<file path="config.mk">
export PLATFORM = ihp-sg13g2
export DESIGN_NAME = run_sequencer
export DESIGN_NICKNAME = d
export VERILOG_FILES = /design/src/rtl/run_sequencer_pkg.sv /design/src/rtl/run_sequencer_sat_counter.sv /design/src/rtl/run_sequencer.sv
export SDC_FILE = /design/constraint.sdc
export NUM_CORES = 1
export LEC_CHECK = 0
export BUFFER_PORTS_ARGS = -buffer_cell sg13g2_buf_2
export CORE_ASPECT_RATIO = 0.6
export CORE_UTILIZATION = 40
export CTS_CLUSTER_DIAMETER = 200
export CTS_CLUSTER_SIZE = 6
export DETAILED_ROUTE_END_ITERATION = 8
export PLACE_DENSITY = 0.59
export SLEW_MARGIN = 20
export SYNTH_ARGS = -nofsm -noshare
export SYNTH_HDL_FRONTEND = slang
export SYNTH_SLANG_ARGS = --single-unit
</file>
<file path="constraint.sdc">
create_clock -name Clk -period 2.4 [get_ports Clk]
set_input_delay 0.12 -clock Clk [delete_from_list [all_inputs] [get_ports Clk]]
set_output_delay 0.12 -clock Clk [all_outputs]
set_load 0.02 [all_outputs]
</file>
<file path="src/rtl/run_sequencer_pkg.sv">
// Shared definitions for the run sequencer: state encodings, memory timeout
// length and counter widths.
package run_sequencer_pkg;

    localparam int STATE_W = 3;
    typedef logic [STATE_W-1:0] state_t;

    localparam state_t IDLE  = 3'd0;
    localparam state_t FETCH = 3'd1;
    localparam state_t EXEC  = 3'd2;
    localparam state_t MEM   = 3'd3;
    localparam state_t HALT  = 3'd4;

    // Number of consecutive not-ready MEM cycles tolerated before giving up.
    localparam int kMemTimeout = 16;
    localparam int TIMEOUT_W   = $clog2(kMemTimeout);

    localparam int COUNT_W = 16;

endpackage

</file>
<file path="src/rtl/run_sequencer_sat_counter.sv">
// Saturating up-counter with synchronous clear; holds at all-ones.
module sat_counter
    import run_sequencer_pkg::*;
#(
    parameter int WIDTH = COUNT_W
)
(
    input  logic             clk,
    input  logic             rst_n,
    input  logic             clear,
    input  logic             enable,
    output logic [WIDTH-1:0] count
);

    // Clear wins over enable; increment stops once every bit is set.
    always_ff @(posedge clk or negedge rst_n) begin
        if (!rst_n) begin
            count <= '0;
        end else if (clear) begin
            count <= '0;
        end else if (enable && (count != '1)) begin
            count <= count + 1'b1;
        end
    end

endmodule

</file>
<file path="src/rtl/run_sequencer.sv">
// Control sequencer for a small processor: steps fetch / execute / memory
// phases, issues PC and enable strobes, and reports run status.
module run_sequencer
    import run_sequencer_pkg::*;
(
    input  logic               Clk,
    input  logic               Reset,
    input  logic               Start,
    input  logic               Ack,
    input  logic               LoadInst,
    input  logic               StoreInst,
    input  logic               JumpEqual,
    input  logic               JumpNotEqual,
    input  logic               EqFlag,
    input  logic               RegWrEnIn,
    input  logic               MemReady,
    output logic               PcInit,
    output logic               PcAdvance,
    output logic               PcBranch,
    output logic               IrLoad,
    output logic               RegWrEn,
    output logic               MemRdEn,
    output logic               MemWrEn,
    output logic               Busy,
    output logic               Done,
    output logic               Error,
    output logic [COUNT_W-1:0] CycleCount
);

    state_t               state;
    state_t               state_next;
    logic [TIMEOUT_W-1:0] mem_wait;
    logic                 error_q;
    logic                 timeout_hit;
    logic                 branch_taken;

    assign branch_taken = (JumpEqual && EqFlag) || (JumpNotEqual && !EqFlag);
    // Last tolerated not-ready cycle of a memory access.
    assign timeout_hit  = (state == MEM) && !MemReady &&
                          (mem_wait == TIMEOUT_W'(kMemTimeout - 1));
    assign Error        = error_q;

    // Next-state and strobe decode; decoder flags only matter in EXEC and MEM.
    always_comb begin
        state_next = state;
        PcInit     = 1'b0;
        PcAdvance  = 1'b0;
        PcBranch   = 1'b0;
        IrLoad     = 1'b0;
        RegWrEn    = 1'b0;
        MemRdEn    = 1'b0;
        MemWrEn    = 1'b0;
        Busy       = 1'b0;
        Done       = 1'b0;
        case (state)
            IDLE, HALT: begin
                Done = (state == HALT);
                // Gated with Reset so a held Start cannot strobe during reset.
                if (Start && Reset) begin
                    PcInit     = 1'b1;
                    state_next = FETCH;
                end
            end
            FETCH: begin
                Busy       = 1'b1;
                IrLoad     = 1'b1;
                state_next = EXEC;
            end
            EXEC: begin
                Busy = 1'b1;
                if (Ack) begin
                    state_next = HALT;
                end else if (LoadInst || StoreInst) begin
                    state_next = MEM;
                end else begin
                    RegWrEn    = RegWrEnIn;
                    PcBranch   = branch_taken;
                    PcAdvance  = !branch_taken;
                    state_next = FETCH;
                end
            end
            MEM: begin
                Busy = 1'b1;
                // Enables stay up through the final cycle, including the one
                // in which the timeout fires; they drop once HALT is entered.
                MemRdEn = LoadInst;
                MemWrEn = StoreInst;
                if (MemReady) begin
                    RegWrEn    = LoadInst;
                    PcAdvance  = 1'b1;
                    state_next = FETCH;
                end else if (timeout_hit) begin
                    state_next = HALT;
                end
            end
            default: begin
                state_next = IDLE;
            end
        endcase
    end

    // State register.
    always_ff @(posedge Clk or negedge Reset) begin
        if (!Reset) begin
            state <= IDLE;
        end else begin
            state <= state_next;
        end
    end

    // Counts consecutive not-ready MEM cycles; rearmed in every EXEC.
    always_ff @(posedge Clk or negedge Reset) begin
        if (!Reset) begin
            mem_wait <= '0;
        end else if (state == EXEC) begin
            mem_wait <= '0;
        end else if ((state == MEM) && !MemReady) begin
            mem_wait <= mem_wait + 1'b1;
        end
    end

    // Sticky error flag: set by a memory timeout, cleared by a new run.
    always_ff @(posedge Clk or negedge Reset) begin
        if (!Reset) begin
            error_q <= 1'b0;
        end else if (PcInit) begin
            error_q <= 1'b0;
        end else if (timeout_hit) begin
            error_q <= 1'b1;
        end
    end

    sat_counter #(
        .WIDTH (COUNT_W)
    ) u_cycle_count (
        .clk    (Clk),
        .rst_n  (Reset),
        .clear  (PcInit),
        .enable (Busy),
        .count  (CycleCount)
    );

endmodule
</file>
# == Word-level counts from Yosys, hierarchy flattened ==
# Cells that the tools add are included.
# word_totals
in_bits,11
word_cells,62
register_bits,24
# op_classes
addsub,2
n_reduce_logical,18
n_mux,30
eq_ne,8
# ops
op,n
two-way mux 16 bit,2
two-way mux 1 bit,18
adder 16 x 1 -> 16 bit (second input constant),1
inequality test 16 bit (second input constant),1
two-way mux 3 bit,4
one-hot mux 3 bit (4 select lines),1
two-way mux 4 bit,2
equality test 3 x 2 -> 1 bit (second input constant),2
logical AND 1 bit,6
nonzero test 2 bit,3
adder 4 x 1 -> 4 bit (second input constant),1
equality test 4 bit (second input constant),1
one-hot mux 1 bit (2 select lines),2
equality test 3 x 1 -> 1 bit (second input constant),1
equality test 3 bit (second input constant),1
logical NOT 1 bit,3
logical NOT 3 bit,1
inequality test 3 bit (second input constant),1
OR reduction 3 bit,1
logical OR 1 bit,2
two-way mux 2 bit,1
inequality test 2 bit (second input constant),1
AND reduction 2 bit,1
OR reduction 2 bit,1

# == Depth between registers and ports, before layout ==
# Gate-level depths: netlist of run 1.
# logic_depth
ltp_word,7
depth_mapped,7
mapped_depth_nobuf,5

# == Hierarchy ==
# A second synthesis of run 1 with hierarchy kept.
# hier_totals
cells_unflattened,150
area_unflattened_um2,2356.8
# modules_own_cells
module,cells_per_inst,instances,seq_area_each_um2,area_per_inst_um2
sat_counter,89,1,783.8,1466.0
run_sequencer,61,1,391.9,890.8

# == Least setup slack after synthesis of run 1 ==
# No wires, ideal clock.
# synth_path
path_kind,flip-flop to flip-flop
from,register u_cycle_count.count[1]
to,register u_cycle_count.count[14]
t_arrival_ps,1152
path_slack_ps,1110
stages_incl_launch_ff,5
setup_ps,138
path_buffers,0
period_less_slack_ps,1290
required_ps,2262
cell_sequence,dfrbpq_1 nand4_1 nor4_2 nand3_1 a221oi_1
# synth_between
elab_chain_cells,3
# synth_rtl
item,line_no,rtl
"start, declared",run_sequencer_sat_counter.sv:12,output logic [WIDTH-1:0] count
"start signal, assigned",run_sequencer_sat_counter.sv:22,count <= count + 1'b1;
adder 16 x 1 -> 16 bit / inequality test 16 bit (equally long branches),"run_sequencer_sat_counter.sv:22, run_sequencer_sat_counter.sv:21",
two-way mux 16 bit / logical AND 1 bit (equally long branches),run_sequencer_sat_counter.sv:21,end else if (enable && (count != '1)) begin
two-way mux 16 bit / nonzero test 2 bit (equally long branches),--,
# Several ways; a longest one is shown, not always the timed one. The select of a mux whose other input is x is not followed.
# A chain may end at the register's enable or synchronous reset.

# == Worst setup path in the final report of run 1 ==
# layout_path
from,register u_cycle_count.count[0]
to,register u_cycle_count.count[14]
# The elaborated chain is that of the path after synthesis.

==> results of run 1 <==
worst max path at each step:
stage / startpoint / to / slack, ns / cells after the start
after floorplan: u_cycle_count.count[1] / u_cycle_count.count[14] / 1.11 / 4
after detailed placement: u_cycle_count.count[0] / u_cycle_count.count[14] / 0.97 / 5
after global placement: u_cycle_count.count[0] / u_cycle_count.count[14] / 1.07 / 5
final: u_cycle_count.count[0] / u_cycle_count.count[14] / 0.94 / 5
after global routing: u_cycle_count.count[0] / u_cycle_count.count[14] / 0.82 / 5
after CTS: u_cycle_count.count[0] / u_cycle_count.count[14] / 0.95 / 5
synth_stat cells:
| cell type | instances | area, µm² |
|---|---|---|
| sg13g2_nand2b_1 | 4 | 36.3 |
| sg13g2_nor2_1 | 12 | 87.1 |
| sg13g2_or2_1 | 2 | 18.1 |
| sg13g2_xnor2_1 | 4 | 58.1 |
| sg13g2_or3_1 | 1 | 12.7 |
| sg13g2_and4_1 | 7 | 102 |
| sg13g2_a21oi_1 | 12 | 109 |
| sg13g2_nor4_2 | 1 | 21.8 |
| sg13g2_nor4_1 | 4 | 43.5 |
| sg13g2_or3_2 | 1 | 14.5 |
| sg13g2_mux2_1 | 6 | 109 |
| sg13g2_a221oi_1 | 5 | 72.6 |
| sg13g2_nor2b_1 | 4 | 36.3 |
| sg13g2_inv_1 | 14 | 76.2 |
| sg13g2_a22oi_1 | 5 | 54.2 |
| sg13g2_nand2_1 | 10 | 72.6 |
| sg13g2_and2_1 | 12 | 109 |
| sg13g2_dfrbpq_1 | 24 | 1180 |
| sg13g2_xor2_1 | 2 | 29.0 |
| sg13g2_nor2_2 | 1 | 10.9 |
| sg13g2_nand3_1 | 7 | 63.5 |
| sg13g2_o21ai_1 | 4 | 36.3 |
| sg13g2_nand3b_1 | 3 | 38.1 |
| sg13g2_a21o_1 | 5 | 63.5 |
| sg13g2_nor3_1 | 6 | 54.4 |
| sg13g2_buf_1 | 5 | 36.3 |
| sg13g2_nand4_1 | 10 | 109 |
layer usage:
layer,GRT usage (%),routed length [µm],part of all wire [%]
Metal4,0,172,3.1
Metal5,0,0,0
Metal3,9.49,2660,48
Metal2,13.9,2730,49
final cells by class:
| class | instances | area, µm² | share of cell area, % |
|---|---|---|---|
| Timing Repair Buffer | 43 | 377 | 12.3 |
| Clock buffer | 5 | 72.6 | 2.37 |
| Sequential cell | 24 | 1180 | 38.4 |
| Multi-Input combinational cell | 128 | 1360 | 44.4 |
| Inverter | 14 | 76.2 | 2.49 |
power by group through the flow:
stage,clock network (mW),logic [mW],registers (mW)
floorplan,0,0.218,0.718
global placement,0,0.339,0.713
detailed placement,0,0.340,0.716
CTS,0.167,0.343,0.708
global route,0.181,0.377,0.718
finish,0.159,0.340,0.710
per-stage QoR:
stage	std cells	area [µm²]	hold slack, ns
final	214	3060	0.155
after global routing	214	3060	0.154
after CTS	214	3060	0.160
after detailed placement	209	2990	0.307
after global placement	209	2990	0.306
after floorplan	171	2650	0.217
flip-flops by register name, indices dropped and copies added, names as in the netlist:
register and count:
u_cycle_count.count 16, Error 1, mem_wait 4, state 3
kinds of logic (layout without fill, tap and decap cells):
family / Yosys count / after routing / share of synthesized area, %
muxes: 6 / 6 / 4.11
DFF: 24 / 24 / 44.4
buffers and inverters: 19 / 62 / 4.25
AOI/OAI and AO/OA: 31 / 31 / 12.7
and+or+nand+nor: 85 / 85 / 31.3
xor gates and xnor gates: 6 / 6 / 3.29
==> out/results.env, run 1 <==
DESIGN.FINAL.NETS=227
DIE_AREA_UM2=13700
FP-ROW-COUNT=16
FP.COREAREA_UM2=6330
FLOORPLAN.TAPCELLS=0
POWER_DENSITY_nW_PER_UM2=395
SLEW-LIMIT-HEADROOM_PCT=85.5
MAX_FREQ_GHz=0.686
FINAL_CRITICAL_PATH_SETUP_SLACK_NS=0.943
DIE_X_UM=140
FINAL_PERIOD_MINUS_WORST_SETUP_SLACK_NS=1.46
TIGHTEST_SLEW_NS=0.365
R2R_CELLS=5
DRT_PASS1_ITERATIONS=4
FIRST_PASS_GRT_WIRE_LENGTH_MM=8.92
YS_WARN_COUNT=1
CLOCK_POWER_SHARE_PCT=13.2
NUM_ANTENNA_CELLS=0
CP_SLOWEST_CELL='sg13g2_nand4_1'
CRITICAL_PATH.CELL_CHAIN='nand4_1 -> nor4_2 -> buf_1 -> nand3_1 -> a221oi_1'
CTS_REPAIR_RESIZE_COUNT=0
CPLARGESTDELAYFAMILY='simple AND/OR/NAND/NOR gates'
WORST_CLOCK_SKEW_NS=0.00454
SYNTH_NETS=182
INTERNAL-POWER_mW=0.866
NUMBER_OF_GLOBAL_ROUTE_VIAS_BEFORE_REPAIR=1444
MAX-CLOCK-PATH-BUFFERS=2
CRITICALPATHCATEGORY='reg -> reg'
FINAL.PERIOD_UTILIZATION_PCT=60.7
WORSTSETUPENDPOINTTYPE='flip-flop'
CRIT_FANOUT=8
MOST-COMMON-LAYOUT-CELLS='36 x sg13g2_buf_2, 24 x sg13g2_dfrbpq_1, 14 x sg13g2_inv_1'
FANOUT_VIOLATIONS=0
SWITCHING_SHARE_PCT=28.3
POST-LAYOUT-TOTAL-POWER_mW=1.21
INITIAL_UTILIZATION_PCT=41.9
POSTCTSSETUPBUFFERS=0
REPORT.FINAL.SLEW_VIOL_COUNT=0
CTS_MADE_BUFFERS=5
TOTALWIRELENGTH_MM=5.56
FILLERS=390
CLOCK_NETWORK_LATENCY_TO_THE_LATER_PIN_OF_THE_WORST_SKEW_PAIR_NS=0.19
GRT_ANTENNA_BEFORE_REPAIR=0
DRC=0
RESULT_OF_THE_RUN='finished clean'
TIMING.HOLD.WORST.CLASS='in -> async'
CRITICAL_PATH.N_BUFFERS_INVERTERS=1
PRE_CTS_SLACK_NS=0.972
DETAIL_ROUTE.WL_PER_CELL_UM=26.0
POST_SYNTH_NUM_CELL_TYPES=27
CTSHOLDBUFFERS=0
TRACK_USAGE_PCT=5.70
SYNTH.FF_LATCH_COUNT=24
PLACE_CONGESTION=0.484
PORT-BUFFER-COUNT=36
DRV.MAX_CAP_VIOLATION_COUNT=0
POST_SYNTH.CELL_AREA_AVG_UM2=15.5
SEQUENTIALPOWERSHARE_PCT=58.7
WORST_SETUP_HOLD_PATH_CLK_SLEW_NS=0.05
TIMING_HOLD_VIOLATIONS_FINAL=0
COMB_POWER_SHARE_PCT=28.1
WORSTREG2REGSTART='u_cycle_count.count[0]'
CRIT_PATH_START_KIND='flip-flop'
SYNTHESIS.AREA_UM2=2650
VIA_COUNT=1393
TOTALNEGATIVESETUPSLACK_NS=0
DRT_FIRST_ITER_VIOLATIONS=75
CRIT_PATH_MAX_INCR_DELAY_NS=0.35
CLOCK_SINKS=24
DRIVE_GT1_SHARE_PCT=20.6
CTS_MAX_LEVEL=2
AREA.GROWTH.SYNTH_TO_FINAL_PCT=15.6
WORST_R2R_ENDPOINT='u_cycle_count.count[14]'
WORSTPATHARRIVAL_NS=1.51
LEAKAGEPOWER_nW=216
NETLIST_INSTANCES=171
GRT_START_MAX_NET_PINS=9
WORSTPATHREQUIRED_NS=2.45
CTS_ROOT_BUFFER_TYPE='sg13g2_buf_4'
REGTOREGSETUPSLACK_NS=0.94
PEAKVDDDROP_V=0.00360
SYNTH_SEQ_AREA_SHARE_PCT=44.4
TRITONCTS='built'
DIE_HEIGHT_UM=98.0
DETAIL_ROUTE.VIAS_PER_CELL=6.51
DRT.ANTENNA.VIOLATING_NETS=0
MOSTFREQUENTLAYOUTCELL='sg13g2_buf_2'
GLOBAL_ROUTE.OVERFLOW_TOTAL=0
IO_PINS=37
HPWL_DP_MM=4.44
GRT_SETUP_UNREPAIRED='no'
SWITCHINGPOWER_mW=0.343
FINAL_CORE_UTILIZATION_PCT=48.4
SETUP_VIOL=0
No activity file was read; power rests on OpenSTA's default activity.
==> run 2: changes to the inputs <==
--- a/config.mk
+++ b/config.mk
@@ -5,13 +5,13 @@
 export SDC_FILE = /design/constraint.sdc
 export NUM_CORES = 1
 export LEC_CHECK = 0
+export ABC_AREA = 1
 export BUFFER_PORTS_ARGS = -buffer_cell sg13g2_buf_2
-export CORE_ASPECT_RATIO = 0.6
 export CORE_UTILIZATION = 40
 export CTS_CLUSTER_DIAMETER = 200
 export CTS_CLUSTER_SIZE = 6
 export DETAILED_ROUTE_END_ITERATION = 8
-export PLACE_DENSITY = 0.59
+export PLACE_DENSITY = 0.6
 export SLEW_MARGIN = 20
 export SYNTH_ARGS = -nofsm -noshare
 export SYNTH_HDL_FRONTEND = slang
==> constraint.sdc (replaced) <==
create_clock -name Clk -period 1.4 [get_ports Clk]
set_input_delay 0.07 -clock Clk [delete_from_list [all_inputs] [get_ports Clk]]
set_output_delay 0.07 -clock Clk [all_outputs]
set_load 0.02 [all_outputs]
==> out/results.env, run 2 <==
SYNTH_NETS=194  # was 182
MAX-CLOCK-PATH-BUFFERS=2  # unchanged
TOTALWIRELENGTH_MM=5.25  # was 5.56 mm
PRE_CTS_SLACK_NS=-0.0473  # was 0.972 ns
WORSTSETUPENDPOINTTYPE='flip-flop'  # unchanged
YS_WARN_COUNT=1  # unchanged
DRV.MAX_CAP_VIOLATION_COUNT=0  # unchanged
REPORT.FINAL.SLEW_VIOL_COUNT=0  # unchanged
TIMING_HOLD_VIOLATIONS_FINAL=0  # unchanged
YOSYSTOPAREACELL='sg13g2_dfrbpq_1'  # unchanged
FP-ROW-COUNT=20  # was 16
CRIT_PATH_START_KIND='flip-flop'  # unchanged
CRITICALPATHCATEGORY='reg -> reg'  # unchanged
POST_SYNTH.CELL_AREA_AVG_UM2=13.8  # was 15.5 µm²
REG_TOP3='u_cycle_count.count: 16 flops, mem_wait: 4 flops, state: 3 flops'  # unchanged
DESIGN.FINAL.NETS=269  # was 227
DIE_AREA_UM2=13100  # was 13700 µm²
PEAKVDDDROP_V=0.0144  # was 0.00360 V
SYNTHESIS.AREA_UM2=2520  # was 2650 µm²
FIN_HOLD_WS_NS=0.0715  # was 0.155 ns
SYNTH.FF_LATCH_COUNT=24  # unchanged
NETLIST_TOP_CELLS_COUNT='31 x sg13g2_nand2_1, 29 x sg13g2_inv_1, 24 x sg13g2_dfrbpq_1, 22 x sg13g2_nand3_1, 18 x sg13g2_nor2_1'  # was 24 x sg13g2_dfrbpq_1, 14 x sg13g2_inv_1, 12 x sg13g2_a21oi_1, 12 x sg13g2_and2_1, 12 x sg13g2_nor2_1
TOTAL_PLACED_INSTANCE_AREA_UM2=3010  # was 2990 µm²
DRT_PASS1_ITERATIONS=4  # unchanged
TIGHTEST_SLEW_NS=0.237  # was 0.365 ns
CLOCK_SINKS=24  # unchanged
FILLERS=362  # was 390
VIOLATIONS='negative setup slack'
FP.COREAREA_UM2=5950  # was 6330 µm²
HPWL_DP_MM=4.26  # was 4.44 mm
NETLIST_INSTANCES=183  # was 171
NUMBER_OF_GLOBAL_ROUTE_VIAS_BEFORE_REPAIR=1447  # was 1444
DRT.ANTENNA.VIOLATING_NETS=0  # unchanged
POWER_DENSITY_nW_PER_UM2=800  # was 395 nW/µm²
SYNTH_TOP_CELL_AREA_SHARE_PCT=46.7  # was 44.4%
GRT_START_MAX_NET_PINS=9  # unchanged
MAX_FREQ_GHz=0.710  # was 0.686 GHz
TOTALNEGATIVESETUPSLACK_NS=-0.0233  # was 0 ns
MOST-COMMON-LAYOUT-CELLS='39 x sg13g2_buf_2, 33 x sg13g2_buf_1, 29 x sg13g2_nand2_1'  # was 36 x sg13g2_buf_2, 24 x sg13g2_dfrbpq_1, 14 x sg13g2_inv_1
CTSHOLDBUFFERS=0  # unchanged
CTS_ROOT_BUFFER_TYPE='sg13g2_buf_4'  # unchanged
TRACK_USAGE_PCT=5.78  # was 5.70%
TRITONCTS='built'  # unchanged
DRIVE_GT1_SHARE_PCT=26.3  # was 20.6%
CLOCK_NETWORK_LATENCY_TO_THE_LATER_PIN_OF_THE_WORST_SKEW_PAIR_NS=0.19  # about the same
SYNTH_FLOP_CELL='sg13g2_dfrbpq_1'  # unchanged
PLACE_CONGESTION=0.513  # was 0.484
DETAIL_ROUTE.WL_PER_CELL_UM=20.3  # was 26.0 µm
RESULT_OF_THE_RUN='complete, but fails checks'  # was finished clean
POST_SYNTH_NUM_CELL_TYPES=22  # was 27
GRT_ANTENNA_BEFORE_REPAIR=0  # unchanged
LARGEST_REGISTER_FF_COUNT=16  # unchanged
LEAKAGEPOWER_nW=181  # was 216 nW
CTS_MAX_LEVEL=2  # unchanged
DIE_X_UM=114  # was 140 µm
DIE_HEIGHT_UM=114  # was 98.0 µm
FANOUT_VIOLATIONS=0  # unchanged
FINAL_CELL_AREA_UM2=3260  # was 3060 µm²
DRC=0  # unchanged
PORT-BUFFER-COUNT=36  # unchanged
WORST_CLOCK_SKEW_NS=0.00576  # was 0.00454 ns
WORSTPATHREQUIRED_NS=1.48  # was 2.45 ns
DETAIL_ROUTE.VIAS_PER_CELL=5.68  # was 6.51
GRT_SETUP_UNREPAIRED='yes'  # was no
FINAL_CORE_UTILIZATION_PCT=54.7  # was 48.4%
CTS_MADE_BUFFERS=5  # unchanged
CRIT_FANOUT=4  # was 8
FIRST_PASS_GRT_WIRE_LENGTH_MM=8.36  # was 8.92 mm
WORST_SETUP_HOLD_PATH_CLK_SLEW_NS=0.05  # about the same
YOSYS.CELL_COUNT.TOP_TYPE='sg13g2_nand2_1'  # was sg13g2_dfrbpq_1
SLEW-LIMIT-HEADROOM_PCT=90.5  # was 85.5%
SETUP_VIOL=6  # was 0
IO_PINS=37  # unchanged
AREA.GROWTH.SYNTH_TO_FINAL_PCT=29.3  # was 15.6%
SYNTH_SEQ_AREA_SHARE_PCT=46.7  # was 44.4%
FLOORPLAN.TAPCELLS=0  # unchanged
VIA_COUNT=1470  # was 1393
DRT_FIRST_ITER_VIOLATIONS=53  # was 75
MOSTFREQUENTLAYOUTCELL='sg13g2_buf_2'  # unchanged
TIMING.HOLD.WORST.CLASS='in -> async'  # unchanged
POST_SYNTH_MAIN_AREA_CONTRIBUTORS='sg13g2_dfrbpq_1 47%, sg13g2_nand2_1 8.9%, sg13g2_nand3_1 7.9%, sg13g2_nand4_1 6.5%, sg13g2_inv_1 6.3%'  # was sg13g2_dfrbpq_1 44%, sg13g2_nand4_1 4.1%, sg13g2_a21oi_1 4.1%, sg13g2_and2_1 4.1%, sg13g2_mux2_1 4.1%
FINAL_CRITICAL_PATH_SETUP_SLACK_NS=-0.00763  # was 0.943 ns
FINAL_PERIOD_MINUS_WORST_SETUP_SLACK_NS=1.41  # was 1.46 ns
LARGEST_REGISTER='u_cycle_count.count'  # unchanged
FINAL.PERIOD_UTILIZATION_PCT=101  # was 60.7%
GLOBAL_ROUTE.OVERFLOW_TOTAL=0  # unchanged
WORSTPATHARRIVAL_NS=1.49  # was 1.51 ns
INITIAL_UTILIZATION_PCT=42.3  # was 41.9%
NUM_ANTENNA_CELLS=0  # unchanged
==> run 2: cell count changes in the layout (fill, tap and decap cells not counted), sizes merged, moves of 12 or more <==
cell,previous run,this run
nand3,7,22
buf,48,81
and2,12,0
nand2,10,33
inv,14,29
==> run 2: logic make-up (layout without fill, tap and decap cells) <==
group                     after synthesis  in the layout  synth area share (%)
AOI/OAI and AO/OA                      17             17                  6.56
xor gates and xnor gates                1              1                 0.576
buffers and inverters                  34            110                  8.72
DFF                                    24             24                  46.7
and+or+nand+nor                       107            107                  37.5
==> run 2: path summary, 6_finish.rpt <==
| check | start | to | slack (ns) | depth (start not counted) |
|---|---|---|---|---|
| setup / recovery | u_cycle_count.count[1] | u_cycle_count.count[7] | -0.008 | 11 |
| hold / removal | Reset | u_cycle_count.count[10] | 0.07 | 1 |
| hold reg to reg | Error | Error | 0.30 | 2 |
| max in group asynchronous | Reset | u_cycle_count.count[14] | 0.80 | 3 |
| min in group Clk | StoreInst | state[1] | 0.08 | 3 |
| setup reg to reg | u_cycle_count.count[1] | u_cycle_count.count[7] | -0.008 | 11 |
==> run 2: layout make-up <==
type,count,area (µm²),share of cell area (%)
Multi-Input combinational cell,125,1150,35.3
Inverter,29,163,5.01
Clock buffer,8,94.3,2.90
Sequential cell,24,1180,36.3
Timing Repair Buffer,73,666,20.4
==> run 2: repair_timing <==
item / in CTS / in global routing
endpoints found under the hold margin: 0 / 0
setup buffers: 4 / 4
endpoints found under the setup margin: 16 / 21
resized for setup: 6 / 13
pin swaps: 2 / 11
==> run 2: worst max-delay path, cell delays in order, from the launching register on <==
cell and delay, ns:
sg13g2_dfrbpq_2 0.19, sg13g2_nand2_2 0.06, sg13g2_nor3_2 0.09, sg13g2_nand4_1 0.15, sg13g2_nor3_2 0.11, sg13g2_nand4_1 0.15, sg13g2_nor3_2 0.09, sg13g2_nand3_1 0.12
sg13g2_buf_2 0.14, sg13g2_buf_8 0.09, sg13g2_nand4_1 0.04, sg13g2_nand2_1 0.06
==> run 2: per-layer routing <==
layer / share of wire, % / routed length, µm / vias up / global-route usage [%]
Metal1: - / - / 782 / -
Metal2: 53 / 2780 / 655 / 14.5
Metal5: 0 / 0 / - / 0
Metal3: 45 / 2350 / 33 / 9.20
Metal4: 2.2 / 115 / 0 / 0
==> run 2: report_power, final <==
group          total (mW)  switching, mW  internal [mW]
clock network       0.306          0.150          0.156
registers            1.35          0.114           1.23
logic               0.953          0.566          0.387
total                2.61          0.829           1.78
==> run 2: per-stage QoR <==
stage               instances  power, mW
floorplan                 183       1.90
detailed placement        244       2.25
finish                    259       2.61
global placement          244       2.23
global route              259       2.77
CTS                       256       2.56
==> run 3: changes to the inputs <==
--- a/config.mk
+++ b/config.mk
@@ -7,12 +7,15 @@
 export LEC_CHECK = 0
 export ABC_AREA = 1
 export BUFFER_PORTS_ARGS = -buffer_cell sg13g2_buf_2
+export CORE_ASPECT_RATIO = 0.6
+export CORE_MARGIN = 25
 export CORE_UTILIZATION = 40
 export CTS_CLUSTER_DIAMETER = 200
 export CTS_CLUSTER_SIZE = 6
 export DETAILED_ROUTE_END_ITERATION = 8
-export PLACE_DENSITY = 0.6
+export PLACE_DENSITY = 0.59
 export SLEW_MARGIN = 20
 export SYNTH_ARGS = -nofsm -noshare
 export SYNTH_HDL_FRONTEND = slang
+export SYNTH_HIERARCHICAL = 1
 export SYNTH_SLANG_ARGS = --single-unit
==> out/results.env, run 3 <==
FINAL.PERIOD_UTILIZATION_PCT=109  # was 101%
DETAILROUTE.WIRELENGTH.METAL3_MM=2.95  # was 2.35 mm
LARGEST_REGISTER='u_cycle_count/count'  # was u_cycle_count.count
SETUP_VIOL=16  # was 6
VIOLATIONS='negative setup slack'  # unchanged
POST_SYNTH.CELL_AREA_AVG_UM2=12.8  # was 13.8 µm²
CTSHOLDBUFFERS=0  # unchanged
GRT_ANTENNA_BEFORE_REPAIR=0  # unchanged
VIA_COUNT=1504  # was 1470
HPWL_DP_MM=4.83  # was 4.26 mm
SYNTH.FF_LATCH_COUNT=24  # unchanged
LARGEST_REGISTER_FF_COUNT=16  # unchanged
FINAL_PERIOD_MINUS_WORST_SETUP_SLACK_NS=1.53  # was 1.41 ns
DRV.MAX_CAP_VIOLATION_COUNT=0  # unchanged
R2R_CELLS=13  # was 11
DR_WL_METAL4_UM=58  # was 115 µm
SYNTH_TOP_CELL_AREA_SHARE_PCT=43.9  # was 46.7%
NUMBER_OF_GLOBAL_ROUTE_VIAS_BEFORE_REPAIR=1630  # was 1447
GRT_START_MAX_NET_PINS=9  # unchanged
YOSYSTOPAREACELL='sg13g2_dfrbpq_1'  # unchanged
POST_SYNTH_MAIN_AREA_CONTRIBUTORS='sg13g2_dfrbpq_1 44%, sg13g2_nand2_1 12%, sg13g2_nor2_1 8.4%, sg13g2_nand3_1 7.5%, sg13g2_nor3_1 6.8%'  # was sg13g2_dfrbpq_1 47%, sg13g2_nand2_1 8.9%, sg13g2_nand3_1 7.9%, sg13g2_nand4_1 6.5%, sg13g2_inv_1 6.3%
REG_TOP3='u_cycle_count/count: 16 flops, mem_wait: 4 flops, state: 3 flops'  # was u_cycle_count.count: 16 flops, mem_wait: 4 flops, state: 3 flops
DIE_X_UM=156  # was 114 µm
GRT_SETUP_UNREPAIRED='yes'  # unchanged
PORT-BUFFER-COUNT=36  # unchanged
SYNTH_NETS=220  # was 194
DIE_HEIGHT_UM=113  # was 114 µm
FIN_HOLD_WS_NS=0.122  # was 0.0715 ns
MOSTFREQUENTLAYOUTCELL='sg13g2_nand2_1'  # was sg13g2_buf_2
FANOUT_VIOLATIONS=0  # unchanged
TIMING.HOLD.WORST.CLASS='in -> async'  # unchanged
DRT_FIRST_ITER_VIOLATIONS=46  # was 53
SLEW-LIMIT-HEADROOM_PCT=90.8  # was 90.5%
WORST_R2R_ENDPOINT='u_cycle_count/count[3]'  # was u_cycle_count.count[7]
NUM_ANTENNA_CELLS=0  # unchanged
FINAL_CELL_AREA_UM2=3380  # was 3260 µm²
TOTALWIRELENGTH_MM=5.88  # was 5.25 mm
WORSTSETUPENDPOINTTYPE='flip-flop'  # unchanged
AREA.GROWTH.SYNTH_TO_FINAL_PCT=26.2  # was 29.3%
LEAKAGEPOWER_nW=199  # was 181 nW
PLACE.DETAILED.INSTANCES=272  # was 244
YS_WARN_COUNT=4  # was 1
FINAL_CORE_UTILIZATION_PCT=53.1  # was 54.7%
WORST_CLOCK_SKEW_NS=0.00670  # was 0.00576 ns
MAX-CLOCK-PATH-BUFFERS=2  # unchanged
CLOCK_NETWORK_LATENCY_TO_THE_LATER_PIN_OF_THE_WORST_SKEW_PAIR_NS=0.19  # about the same
DETAIL_ROUTE.WL_PER_CELL_UM=20.8  # was 20.3 µm
TRITONCTS='built'  # unchanged
FP-ROW-COUNT=16  # was 20
FIRST_PASS_GRT_WIRE_LENGTH_MM=9.61  # was 8.36 mm
TRACK_USAGE_PCT=4.87  # was 5.78%
WORSTPATHARRIVAL_NS=1.61  # was 1.49 ns
FINALNONFILLERCELLS=283  # was 259
DRC=0  # unchanged
NETLIST_TOP_CELLS_COUNT='46 x sg13g2_nand2_1, 31 x sg13g2_inv_1, 31 x sg13g2_nor2_1, 24 x sg13g2_dfrbpq_1, 22 x sg13g2_nand3_1'  # was 31 x sg13g2_nand2_1, 29 x sg13g2_inv_1, 24 x sg13g2_dfrbpq_1, 22 x sg13g2_nand3_1, 18 x sg13g2_nor2_1
TIMING_HOLD_VIOLATIONS_FINAL=0  # unchanged
PLACE_CONGESTION=0.475  # was 0.513
CTS_MAX_LEVEL=2  # unchanged
CTS_ROOT_BUFFER_TYPE='sg13g2_buf_4'  # unchanged
FP.COREAREA_UM2=6360  # was 5950 µm²
IO_PINS=37  # unchanged
POWER_DENSITY_nW_PER_UM2=839  # was 800 nW/µm²
WORST_SETUP_HOLD_PATH_CLK_SLEW_NS=0.05  # about the same
INITIAL_UTILIZATION_PCT=42.1  # was 42.3%
TIGHTEST_SLEW_NS=0.231  # was 0.237 ns
MAX_FREQ_GHz=0.653  # was 0.710 GHz
YOSYS.CELL_COUNT.TOP_TYPE='sg13g2_nand2_1'  # unchanged
CRIT_FANOUT=6  # was 4
CLOCK_SINKS=24  # unchanged
CRIT_PATH_START_KIND='flip-flop'  # unchanged
FINAL_CRITICAL_PATH_SETUP_SLACK_NS=-0.131  # was -0.00763 ns
DRT_PASS1_ITERATIONS=4  # unchanged
SYNTH_FLOP_CELL='sg13g2_dfrbpq_1'  # unchanged
SYNTHESIS.AREA_UM2=2680  # was 2520 µm²
TOTAL_PLACED_INSTANCE_AREA_UM2=3220  # was 3010 µm²
NETLIST_INSTANCES=209  # was 183
DETAIL_ROUTE.VIAS_PER_CELL=5.31  # was 5.68
POST_SYNTH_NUM_CELL_TYPES=22  # unchanged
METAL2WIRELENGTH_MM=2.87  # was 2.78 mm
FLOORPLAN.TAPCELLS=0  # unchanged
CRITICALPATHCATEGORY='reg -> reg'  # unchanged
WORSTPATHREQUIRED_NS=1.47  # was 1.48 ns
SYNTH_SEQ_AREA_SHARE_PCT=43.9  # was 46.7%
REGTOREGSETUPSLACK_NS=-0.13  # was -0.008 ns
PEAKVDDDROP_V=0.00728  # was 0.0144 V
CTS_MADE_BUFFERS=5  # unchanged
DIE_AREA_UM2=17600  # was 13100 µm²
REPORT.FINAL.SLEW_VIOL_COUNT=0  # unchanged
RESULT_OF_THE_RUN='complete, but fails checks'  # unchanged
MOST-COMMON-LAYOUT-CELLS='46 x sg13g2_nand2_1, 41 x sg13g2_buf_2, 31 x sg13g2_inv_1, 31 x sg13g2_nor2_1, 30 x sg13g2_buf_1'  # was 39 x sg13g2_buf_2, 33 x sg13g2_buf_1, 29 x sg13g2_nand2_1
WORSTREG2REGSTART='u_cycle_count/count[0]'  # was u_cycle_count.count[1]
GLOBAL_ROUTE.OVERFLOW_TOTAL=0  # unchanged
DESIGN.FINAL.NETS=294  # was 269
DRT.ANTENNA.VIOLATING_NETS=0  # unchanged
DRIVE_GT1_SHARE_PCT=24.7  # was 26.3%
[run 3: cell count changes in the layout (fill, tap and decap cells not counted), sizes merged, moves of 2 or more]
cell	delta
a221oi	-2
buf	-2
inv	+3
nand2	+18
nand2b	-8
nand4	-12
nor2	+14
nor3	+20
o21ai	-6
[run 3: logic make-up (layout without fill, tap and decap cells)]
family                 Yosys count  in the layout  synth area share (%)
and+or+nand+nor                139            139                  44.3
buffers and inverters           37            111                  8.41
DFF                             24             24                  43.9
AOI/OAI and AO/OA                9              9                  3.39
[run 3: what timing repair did]
action,in CTS,in global routing
endpoints found under the setup margin,16,16
hold endpoints to repair,0,0
setup buffers,1,3
pin swaps,0,1
resized for setup,0,5
[run 3: power breakdown]
group | switching [mW] | internal, mW
logic | 0.697 | 0.454
registers | 0.115 | 1.27
clock network | 0.153 | 0.148
total | 0.966 | 1.87
[run 3: how the worst max path moves through the flow]
stage,from,end,slack (ns),cells after the start
CTS,u_cycle_count/count[0],u_cycle_count/count[7],-0.1,12
floorplan,u_cycle_count/count[0],u_cycle_count/count[14],-0.21,12
global placement,u_cycle_count/count[0],u_cycle_count/count[8],-0.02,11
global route,u_cycle_count/count[0],u_cycle_count/count[1],-0.33,12
finish,u_cycle_count/count[0],u_cycle_count/count[3],-0.13,13
detailed placement,u_cycle_count/count[0],u_cycle_count/count[7],-0.14,11
[run 3: routing by layer]
metal	global-route usage (%)	part of all wire (%)
Metal5	0	0
Metal4	0	0.99
Metal2	10.9	49
Metal3	8.82	50
[run 3: through the flow]
stage	total power, mW	setup TNS [ns]	worst slack [ns]
6_report	2.83	-1.87	-0.131
3_3_place_gp	2.52	-0.104	-0.0152
5_1_grt	3.04	-4.86	-0.329
3_5_place_dp	2.52	-1.87	-0.135
4_1_cts	2.82	-1.31	-0.100
2_1_floorplan	2.05	-2.77	-0.212
[run 3: worst max-delay path: stages, from the launching register on]
cell and delay (ns):
sg13g2_dfrbpq_2 0.19, sg13g2_nand2_2 0.07, sg13g2_nor3_2 0.09, sg13g2_nand4_1 0.15, sg13g2_nor3_2 0.11, sg13g2_nand4_1 0.12, sg13g2_buf_2 0.12, sg13g2_nor3_2 0.08
sg13g2_nand3_1 0.12, sg13g2_nand2_2 0.10, sg13g2_nand2_2 0.07, sg13g2_buf_4 0.10, sg13g2_nand2_1 0.04, sg13g2_nand2_1 0.05
[run 3: cell type report]
type	instances	area, µm²
inverters	32	180
repair buffers	72	637
multi-input cells	148	1290
clock buffers	7	87.1
flip-flops and latches	24	1180
fillers	389	2980
